## src/rtl/reg_cmd_sequencer.sv

```systemverilog
// Command sequencer that drives an external n-bit register (clear/load/inc/dec)
// through its E/FunSel/I controls, repeating inc/dec and stopping at the register limits.
module reg_cmd_sequencer #(
    parameter int N = 8
) (
    input  logic         clk,
    input  logic         rst_n,
    input  logic         cmd_valid,
    output logic         cmd_ready,
    input  logic [1:0]   cmd_op,
    input  logic [N-1:0] cmd_data,
    input  logic [3:0]   cmd_count,
    input  logic [N-1:0] q,
    output logic         e,
    output logic [1:0]   funsel,
    output logic [N-1:0] i,
    output logic         busy,
    output logic         done,
    output logic         sat
);

    typedef enum logic [1:0] {
        IDLE = 2'd0,
        EXEC = 2'd1,
        FIN  = 2'd2
    } state_t;

    localparam logic [1:0] OP_CLR  = 2'b00;
    localparam logic [1:0] OP_LOAD = 2'b01;
    localparam logic [1:0] OP_DEC  = 2'b10;
    localparam logic [1:0] OP_INC  = 2'b11;

    state_t       state_q, state_d;
    logic [1:0]   op_q;
    logic [N-1:0] data_q;
    logic [3:0]   cnt_q;
    logic         sat_q;
    logic         accept;
    logic         at_limit;

    assign accept = (state_q == IDLE) && cmd_valid;

    // Another step would wrap the register, so the command ends without issuing it.
    assign at_limit = ((op_q == OP_DEC) && (q == '0)) ||
                      ((op_q == OP_INC) && (q == '1));

    // NOTE: sequential state uses non-blocking assignments so every flop samples
    // pre-edge values; blocking here would create order-dependent races.
    always_ff @(posedge clk or negedge rst_n) begin
        if (!rst_n) begin
            state_q <= IDLE;
        end else begin
            state_q <= state_d;
        end
    end

    always_ff @(posedge clk or negedge rst_n) begin
        if (!rst_n) begin
            op_q   <= OP_CLR;
            data_q <= '0;
            cnt_q  <= '0;
            sat_q  <= 1'b0;
        end else if (accept) begin
            op_q   <= cmd_op;
            data_q <= cmd_data;
            cnt_q  <= (cmd_count == 4'd0) ? 4'd1 : cmd_count;
            sat_q  <= 1'b0;
        end else if (state_q == EXEC) begin
            if (at_limit) begin
                sat_q <= 1'b1;
            end else if ((op_q == OP_DEC) || (op_q == OP_INC)) begin
                cnt_q <= cnt_q - 4'd1;
            end
        end
    end

    // NOTE: each combinational block assigns a default before the case so no
    // path leaves an output unassigned, which would otherwise infer a latch.
    always_comb begin
        state_d = state_q;
        case (state_q)
            IDLE: if (cmd_valid) state_d = EXEC;
            EXEC: begin
                if (at_limit || (op_q == OP_CLR) || (op_q == OP_LOAD) || (cnt_q == 4'd1)) begin
                    state_d = FIN;
                end
            end
            FIN:     state_d = IDLE;
            default: state_d = IDLE;
        endcase
    end

    always_comb begin
        e         = 1'b0;
        funsel    = OP_CLR;
        i         = '0;
        done      = 1'b0;
        sat       = 1'b0;
        cmd_ready = (state_q == IDLE);
        busy      = (state_q != IDLE);
        case (state_q)
            EXEC: begin
                e      = !at_limit;
                funsel = op_q;
                i      = data_q;
            end
            FIN: begin
                done = 1'b1;
                sat  = sat_q;
            end
            default: ;
        endcase
    end

endmodule
```

## config.mk

```make
export PLATFORM = asap7
export DESIGN_NAME = reg_cmd_sequencer
export DESIGN_NICKNAME = d
export VERILOG_FILES = /design/src/rtl/reg_cmd_sequencer.sv
export SDC_FILE = /design/constraint.sdc
export NUM_CORES = 1
export LEC_CHECK = 0
export ABC_AREA = 1
export BUFFER_PORTS_ARGS = -buffer_cell BUFx2_ASAP7_75t_R
export CELL_PAD_IN_SITES_DETAIL_PLACEMENT = 2
export CELL_PAD_IN_SITES_GLOBAL_PLACEMENT = 2
export CORE_ASPECT_RATIO = 2
export CORE_MARGIN = 1
export CORE_UTILIZATION = 29
export CORNER = WC
export DETAILED_ROUTE_END_ITERATION = 8
export PLACE_DENSITY = 0.73
export RECOVER_POWER = 100
export SYNTH_ARGS = -nofsm -noshare
export SYNTH_HDL_FRONTEND = slang
export SYNTH_SLANG_ARGS = --single-unit
```

## constraint.sdc

```tcl
# times in ps, capacitances in fF
create_clock -name clk -period 350 [get_ports clk]
set_clock_uncertainty 15 [all_clocks]
set_input_delay 35 -clock clk [delete_from_list [all_inputs] [get_ports clk]]
set_output_delay 35 -clock clk [all_outputs]
set_load 1 [all_outputs]
```

After elaboration in Yosys (flattened, before gate mapping) --
Cells that the tools add are included.
Storage, ports and cells: logic and storage cells 52, input bits 25, bits in registers 17, output and inout port bits 15
Operators by class: add/sub/neg operators 1, equal/unequal tests 10, reduce and logical (&&, ||, !) cells 20, mux-type cells 16
Operators by type and width (count):
- $mux 4 | 5
- $eq 8x8->1 const B | 1
- $logic_not 8->1 | 1
- $mux 8 | 1
- $reduce_bool 2->1 | 4
- $eq 2x2->1 const B | 3
- $mux 1 | 6
- $mux 2 | 3
- $logic_or 1x1->1 | 5
- $eq 2x1->1 const B | 2
- $eq 4x1->1 const B | 1
- $logic_not 2->1 | 2
- $logic_not 4->1 | 1
- $ne 2x2->1 const B | 2
- $pmux 2 s2 | 1
- $reduce_and 2->1 | 2
- $sub 4x1->4 const B | 1
- $logic_and 1x1->1 | 3
- $reduce_and 3->1 | 1
- $ne 2x1->1 const B | 1
- $logic_not 1->1 | 1

Logic depth before layout (Yosys ltp) --
Gate-level depths: netlist (run 1).
word-level depth 8, mapped depth 7, mapped depth without buffers 7

Worst setup path after synthesis (run 1) --
No wires, ideal clock.
path kind reg-to-reg, start reg state_q[0], end reg cnt_q[3], required time 299.0 ps, path buffers 1, period minus slack after synthesis 344.0 ps, setup time 36.0 ps, setup slack 6.0 ps, stages on the path, launching flop included 7, arrival 292.9 ps, cell sequence DFFASRHQNx1 AND3x1 BUFx6f INVx3 AND3x1 AOI21x1 NAND2x2
Between the ends: longest elaborated chain between the ends 4, elaborated cells between the ends (all ways) 8, those cells by class eq/ne: 2; mux: 1; reduce/logical: 5
RTL lines:
- start: declaration | line 33 | state_t state_q, state_d;
- start signal: assignment | line 53 | state_q <= state_d;
- $logic_not 2->1 | line 41 | assign accept = (state_q == IDLE) && cmd_valid;
- $logic_and 1x1->1 | line 41
- $ne 2x2->1 (no line) / $reduce_bool 2->1 (equally long branches)
- $reduce_and 3->1 (no line)
- end signal: assignment | line 66 | cnt_q <= (cmd_count == 4'd0) ? 4'd1 : cmd_count;
- end signal: assignment | line 72 | cnt_q <= cnt_q - 4'd1;
- end: declaration | line 36 | logic [3:0] cnt_q;
Parallel ways exist; a longest one is shown, timed or not. A chain may end at the register's enable or synchronous reset.

Worst setup path in the final report (run 1) --
start reg op_q[0], end out e
Between the ends: longest elaborated chain between the ends 5, elaborated cells between the ends (all ways) 7, those cells by class eq/ne: 2; mux: 1; reduce/logical: 4
RTL lines:
- start: declaration | line 34 | logic [1:0] op_q;
- start signal: assignment | line 64 | op_q <= cmd_op;
- $eq 2x2->1 (on tied branches) | line 44, 45
- $logic_and 1x1->1 (on tied branches) | line 44, 45
- $logic_or 1x1->1 (*) | line 44 | assign at_limit = ((op_q == OP_DEC) && (q == '0)) ||
- $logic_not 1->1 (*) | line 103 | e = !at_limit;
- $mux 1 (*) | line 101 | case (state_q)
- end: declaration | line 14 | output logic e,
Every way passes the cells marked *; elsewhere a longest branch is shown, timed or not.

==> results of run 1 <==
per-stage QoR:
stage | utilization (%) | instances | setup TNS [ps] | cell area, sq um | power (mW)
6_report | 47.2 | 312 | -310 | 27.8 | 0.372
5_1_grt | 47.2 | 312 | -583 | 27.8 | 0.389
3_5_place_dp | 40.1 | 277 | -95.8 | 23.6 | 0.288
2_1_floorplan | - | 154 | 0 | 18.2 | 0.243
4_1_cts | 45.7 | 308 | -440 | 26.9 | 0.360
3_3_place_gp | 40.1 | 277 | -41.4 | 23.6 | 0.284
worst min-delay path: cells and delay by family:
| family | cells | cell delay (ps) |
|---|---|---|
| buffers and inverters | 2 | 50 |
| AO/OA/AOI/OAI | 1 | 31 |
final cells by class:
class                   instances  area (sq um)  area share (%)
well taps                      80          2.33            8.40
clock buffers                   4         0.510            1.84
inverters                      23          1.12            4.04
flip-flops and latches         17          6.44            23.2
tie cells                      17         0.744            2.68
multi-input cells              91          9.87            35.5
repair buffers                 80          6.75            24.3
worst paths after layout:
| kind | startpoint | slack (ps) | to |
|---|---|---|---|
| hold reg to reg | sat_q$_DFFE_PN0P_ | 95 | sat_q$_DFFE_PN0P_ |
| hold / removal | cmd_data[4] | 1 | data_q[4]$_DFFE_PN0P_ |
| setup reg to reg | op_q[1]$_DFFE_PN0P_ | -22 | state_q[1]$_DFFE_PN0P_ |
| setup / recovery | op_q[0]$_DFFE_PN0P_ | -46 | e |
| max in group asynchronous | rst_n | 284 | cnt_q[3]$_DFFE_PN0P_ |
| min in group asynchronous | rst_n | 2 | data_q[5]$_DFFE_PN0P_ |
repair_timing:
item | in CTS | in global routing
setup buffers | 9 | 3
gates resized for setup | 30 | 10
hold endpoints to repair | 27 | 0
setup endpoints to repair | 30 | 22
pin swaps | 7 | 13
gates cloned | 0 | 1
hold buffers | 18 | 0
sequential cells by signal, indices dropped and copies added, names as in the netlist:
register and cells:
data_q 8, cnt_q 4, op_q 2, state_q 2
sat_q 1
power by group:
group | internal (mW) | leakage (nW) | total (mW) | switching, mW
clock network | 0.0214 | 9.19 | 0.0362 | 0.0147
registers | 0.0746 | 38.7 | 0.0933 | 0.0186
logic | 0.127 | 245 | 0.243 | 0.115
total | 0.223 | 293 | 0.372 | 0.148
cells by family after synthesis:
group,synth area share (%)
AND/OR/NAND/NOR,40.1
other,0.249
XOR/XNOR,0.914
buffers and inverters,9.98
AO/OA/AOI/OAI,12.1
flip-flops,36.7
layout by cell type, fill, tap and decap left out:
cell and n:
BUFx10 1, DFFASRHQNx1 17, BUFx4 3, BUFx3 20
INVx2 4, AND3x4 1, OR4x1 1, BUFx2 51
INVx1 17, OAI21x1 4, NAND3x2 1, NAND2x2 6
AND3x1 14, BUFx4f 1, XOR2x2 1, NAND3x1 5
AOI21x1 2, AO21x1 15, NOR2x1 22, BUFx6f 8
OR3x1 1, NOR3x2 2, OA21x2 1, AND3x2 1
NAND2x1 11, INVx3 2, AND2x4 2, NOR2x2 1
TIEHIx1 17
routing by layer:
layer  GRT usage, %  routed length, um  vias up
M1                -                  -      600
M6                0                  0        0
M3             16.1                314       55
M4             1.46                 20       21
M2             10.0                154      768
M5             2.12                 18        0
M7                0                  0        -
==> flow_summary.ini, run 1 <==
[synthesis]
synth_seq_cells = 17
synth_top_area_share_pct = 36.7
ys.warnings.count = 1
synthesis.instances = 138
ys_types = 23
synthFlopType = DFFASRHQNx1
ys_seq_area_share_pct = 36.7
synth_common_cells = NOR2x1 (23), INVx1 (19), DFFASRHQNx1 (17), AND3x1 (16), AO21x1 (15)
synth_most_common_cell = NOR2x1
synth.area.top_cells = DFFASRHQNx1 (37%), NOR2x1 (11%), AND3x1 (8.0%)
syn-cell-area_sq_um = 17.5
async_reset_ff_share_pct = 100
avgSynthCellArea_sq_um = 0.127
yosysTopAreaCell = DFFASRHQNx1

[sta]
finalHoldViolations = 0
worstMarginPinSlew_ps = 119
relSlewSlack_pct = 62.9
period_share_pct = 113
worst_slack_ps = -45.9
slew_viol_final = 0
rsz0062_at_grt = yes
finalSetupViolations = 19
timing.hold.ws_ps = 1.46
clock.fmax_mhz = 2530
period_needed_ps = 396

[worst_hold_path]
hp-class = in2reg
hold_depth = 3

[run_status]
status = finished with violations
violations = negative setup slack

[clock_tree]
clk_pin_slew_worst_paths_ps = 33
clock_path_buffers = 2
cts.sinks = 17
cts_root_buf = BUFx4
cts_tree = built
numCtsBuffers = 3
cts_htree_levels = 1
insertion_delay_ps = 74

[power]
peakVddDrop_mv = 4.44
power.leakage_nw = 293
power.density_nw_per_um2 = 13400

[finish]
fillCellCount = 420
drive_gt1_share_pct = 45.7
layout.nets = 258
syn2layout_area_growth_pct = 58.4
diodes = 0

[floorplanning]
pin_count = 40
die_area_sq_um = 97.5
core-area_sq_um = 58.9
chipWidth_um = 7.50
start_util_pct = 29.8
placementRows = 40
fp.dieH_um = 13.0

[worst_setup_path]
path_max_fanout = 3
critPathRequiredTime_ps = 300
crit_arrival_ps = 346
crit_slowest_cell = DFFASRHQNx1
crit_path_cell_trace = NAND2x2 -> NOR2x1 -> NAND2x1 -> AND3x1 -> BUFx3
cp.depth = 5
rr_worst_depth = 7
path_class = reg2out
critPathTopFamily = simple AND/OR/NAND/NOR gates
worstSetupEndpointType = output port
cp-start-kind = register
slowest_delay_ps = 120
crit_buf_inv = 1

[global_routing]
grt.overflow.total = 0
grt_start_max_net_pins = 21
grt_pass1_vias = 1693
grtUsageTotal_pct = 6.25
grt_pass1_wl_um = 765

[placed_design]
hpwlAfterDp_um = 369
port_buffers = 39
pre_cts_slack_ps = -16.3
place_congestion = 0.518

[detailed_routing]
dr_total_vias = 1444
route.detailed.drc = 0
wl_per_cell_um = 1.63
antenna_left = 0
dr.pass1.iters = 2
drt-initial-drc-count = 17
detail_route.vias_per_cell = 4.63
wirelength_um = 508

[run]
max-cap-violations = 0
Note: power is estimated with default switching activity, not from simulation.
==> run 2, diff against run 1 <==
--- a/config.mk
+++ b/config.mk
@@ -10,11 +10,11 @@
 export CELL_PAD_IN_SITES_DETAIL_PLACEMENT = 2
 export CELL_PAD_IN_SITES_GLOBAL_PLACEMENT = 2
 export CORE_ASPECT_RATIO = 2
-export CORE_MARGIN = 1
-export CORE_UTILIZATION = 29
+export CORE_UTILIZATION = 32
 export CORNER = WC
+export CTS_CLUSTER_DIAMETER = 50
 export DETAILED_ROUTE_END_ITERATION = 8
-export PLACE_DENSITY = 0.73
+export PLACE_DENSITY = 0.77
 export RECOVER_POWER = 100
 export SYNTH_ARGS = -nofsm -noshare
 export SYNTH_HDL_FRONTEND = slang
==> constraint.sdc (replaced) <==
# times in ps, capacitances in fF
create_clock -name clk -period 445 [get_ports clk]
set_clock_uncertainty 15 [all_clocks]
set_input_delay 44.5 -clock clk [delete_from_list [all_inputs] [get_ports clk]]
set_output_delay 44.5 -clock clk [all_outputs]
set_load 1 [all_outputs]
==> run 2 against run 1 <==
The run now ends clean. First-iteration DRC count did not move. Worst hold slack improved by 10 ps. Cell count decreased by 8.3%. Global-route usage rose by 0.49 points. Die area is 7.4% lower. Power fell by 36%. Via count down 4.2%. Combinational power fell by 39%. Worst setup slack better by 69 ps. Sequential power fell by 23%. Count of clock-buffer cells in the layout did not move. Critical path type unchanged. Critical endpoint is now i[6].
==> flow_summary.ini, run 2 (same netlist as run 1, synthesis figures left out) <==
[detailed_routing]
antenna_left = 0
drt-initial-drc-count = 17
detail_route.vias_per_cell = 4.84
dr.pass1.iters = 2
wirelength_um = 467
wl_m3_um = 271
wl_m4_um = 28
route.detailed.drc = 0
dr_total_vias = 1383
m2Wirelength_um = 144
wl_per_cell_um = 1.63

[worst_setup_path]
crit_slowest_cell = DFFASRHQNx1
crit_start = state_q[0]$_DFFE_PN0P_
rr_worst_depth = 7
path_max_fanout = 10
reg2reg_to = cnt_q[3]$_DFFE_PN0P_
worstSetupEndpointType = output port
slowest_delay_ps = 101
cp-start-kind = register
reg2reg_from = state_q[0]$_DFFE_PN0P_
crit_arrival_ps = 362
path_class = reg2out
critPathRequiredTime_ps = 386
crit_buf_inv = 4
rrSetupSlack_ps = 34
crit_path_cell_trace = BUFx2 -> INVx1 -> BUFx2 -> AND3x1 -> BUFx2
critPathTopFamily = buffers and inverters
cpMostUsedCell = BUFx2
crit_path_end = i[6]
cp.depth = 5

[floorplanning]
core-area_sq_um = 53.2
pin_count = 40
fp.dieH_um = 12.5
placementRows = 38
start_util_pct = 33.0
die_area_sq_um = 90.2
chipWidth_um = 7.24

[sta]
finalHoldViolations = 0
period_needed_ps = 422
fin_setup_tns_ps = 0
period_share_pct = 94.8
finalSetupViolations = 0
rsz0062_at_grt = no
timing.hold.ws_ps = 11.6
clock.fmax_mhz = 2370
relSlewSlack_pct = 55.9
worstMarginPinSlew_ps = 141
slew_viol_final = 0

[finish]
mostFrequentLayoutCells = BUFx2 (62), NOR2x1 (23), INVx1 (20), DFFASRHQNx1 (17), TIEHIx1 (17)
syn2layout_area_growth_pct = 37.8
drive_gt1_share_pct = 35.2
diodes = 0
top_regs = data_q: 8 flops, cnt_q: 4 flops
fillCellCount = 389
largest_reg_flops = 8
layout_commonest_cell = BUFx2
layout.nets = 236
regMostFlops = data_q

[clock_tree]
cts_htree_levels = 1
clk_pin_slew_worst_paths_ps = 47
cts_resized = 0
insertion_delay_ps = 67
clock_path_buffers = 2
cts_tree = built
cts_root_buf = BUFx2
numCtsBuffers = 3
cts.sinks = 17

[power]
power_frac_seq_pct = 29.9
intPower_mw = 0.134
power.density_nw_per_um2 = 9890
p_comb_share_pct = 62.5
p_sw_share_pct = 44.0
p_clk_share_pct = 7.6
power.leakage_nw = 213
peakVddDrop_mv = 3.32
switchingPower_mw = 0.105

[run]
max-cap-violations = 0

[global_routing]
grt.overflow.total = 0
grt_pass1_vias = 1498
grt_start_max_net_pins = 21
grtUsageTotal_pct = 6.75
grt_pass1_wl_um = 751

[run_status]
status = completed

[worst_hold_path]
hp-class = in2reg

[placed_design]
hpwlAfterDp_um = 370
port_buffers = 39
place_congestion = 0.500
[run 2: how the worst min path moves through the flow]
stage	start	end	slack, ps	depth (start not counted)
floorplan	rst_n	cnt_q[0]$_DFFE_PN0P_	1	0
global placement	rst_n	data_q[5]$_DFFE_PN0P_	53	1
detailed placement	rst_n	data_q[5]$_DFFE_PN0P_	53	1
CTS	cmd_data[5]	data_q[5]$_DFFE_PN0P_	11	3
global route	cmd_data[5]	data_q[5]$_DFFE_PN0P_	5	3
finish	cmd_data[7]	data_q[7]$_DFFE_PN0P_	12	3
[run 2: what timing repair did]
item                                   CTS  global route
endpoints found under the hold margin   27             0
hold buffers                            12             0
setup endpoints to repair                0             1
setup buffers                            0             3
[run 2: layer usage]
| layer | track usage, % | vias to the layer above | share of wire, % |
|---|---|---|---|
| M4 | 1.94 | 19 | 6.0 |
| M6 | 0 | 0 | 0 |
| M3 | 15.9 | 51 | 58 |
| M7 | 0 | - | 0 |
| M1 | - | 559 | - |
| M5 | 2.70 | 0 | 4.7 |
| M2 | 11.8 | 754 | 31 |
[run 2: worst register-to-register path, stage by stage, from the launching register on]
cell and delay (ps):
DFFASRHQNx1 101, BUFx2 45, INVx1 19, AND3x1 60
INVx3 18, NOR3x1 61, AOI21x1 37, NAND2x2 25
[run 2: power groups by stage]
| stage | Sequential, mW | Clock [mW] | Combinational (mW) |
|---|---|---|---|
| after floorplan | 0.0731 | 0 | 0.118 |
| after global placement | 0.0727 | 0 | 0.142 |
| after detailed placement | 0.0735 | 0 | 0.146 |
| after CTS | 0.0725 | 0.0184 | 0.148 |
| after global routing | 0.0729 | 0.0199 | 0.159 |
| final | 0.0715 | 0.0181 | 0.149 |
[run 2: layout make-up]
class                           instances  area, sq um  share of cell area [%]
Timing Repair Buffer                   58         4.23                    17.5
Clock buffer                            4        0.292                    1.21
Multi-Input combinational cell         91         9.17                    37.9
Sequential cell                        17         6.44                    26.7
Tie cell                               17        0.744                    3.08
Tap cell                               76         2.22                    9.17
Inverter                               23         1.08                    4.46
[run 2: per-stage QoR]
step | total power, mW | instances | cell area, sq um | setup WS (ps) | utilization [%]
2_1_floorplan | 0.191 | 154 | 18.2 | 101 | -
3_3_place_gp | 0.215 | 267 | 22.9 | 62.4 | 43.1
3_5_place_dp | 0.219 | 267 | 22.9 | 54.1 | 43.1
4_1_cts | 0.239 | 283 | 24.1 | 10.2 | 45.3
5_1_grt | 0.252 | 286 | 24.2 | 4.21 | 45.4
6_report | 0.239 | 286 | 24.2 | 23.1 | 45.4
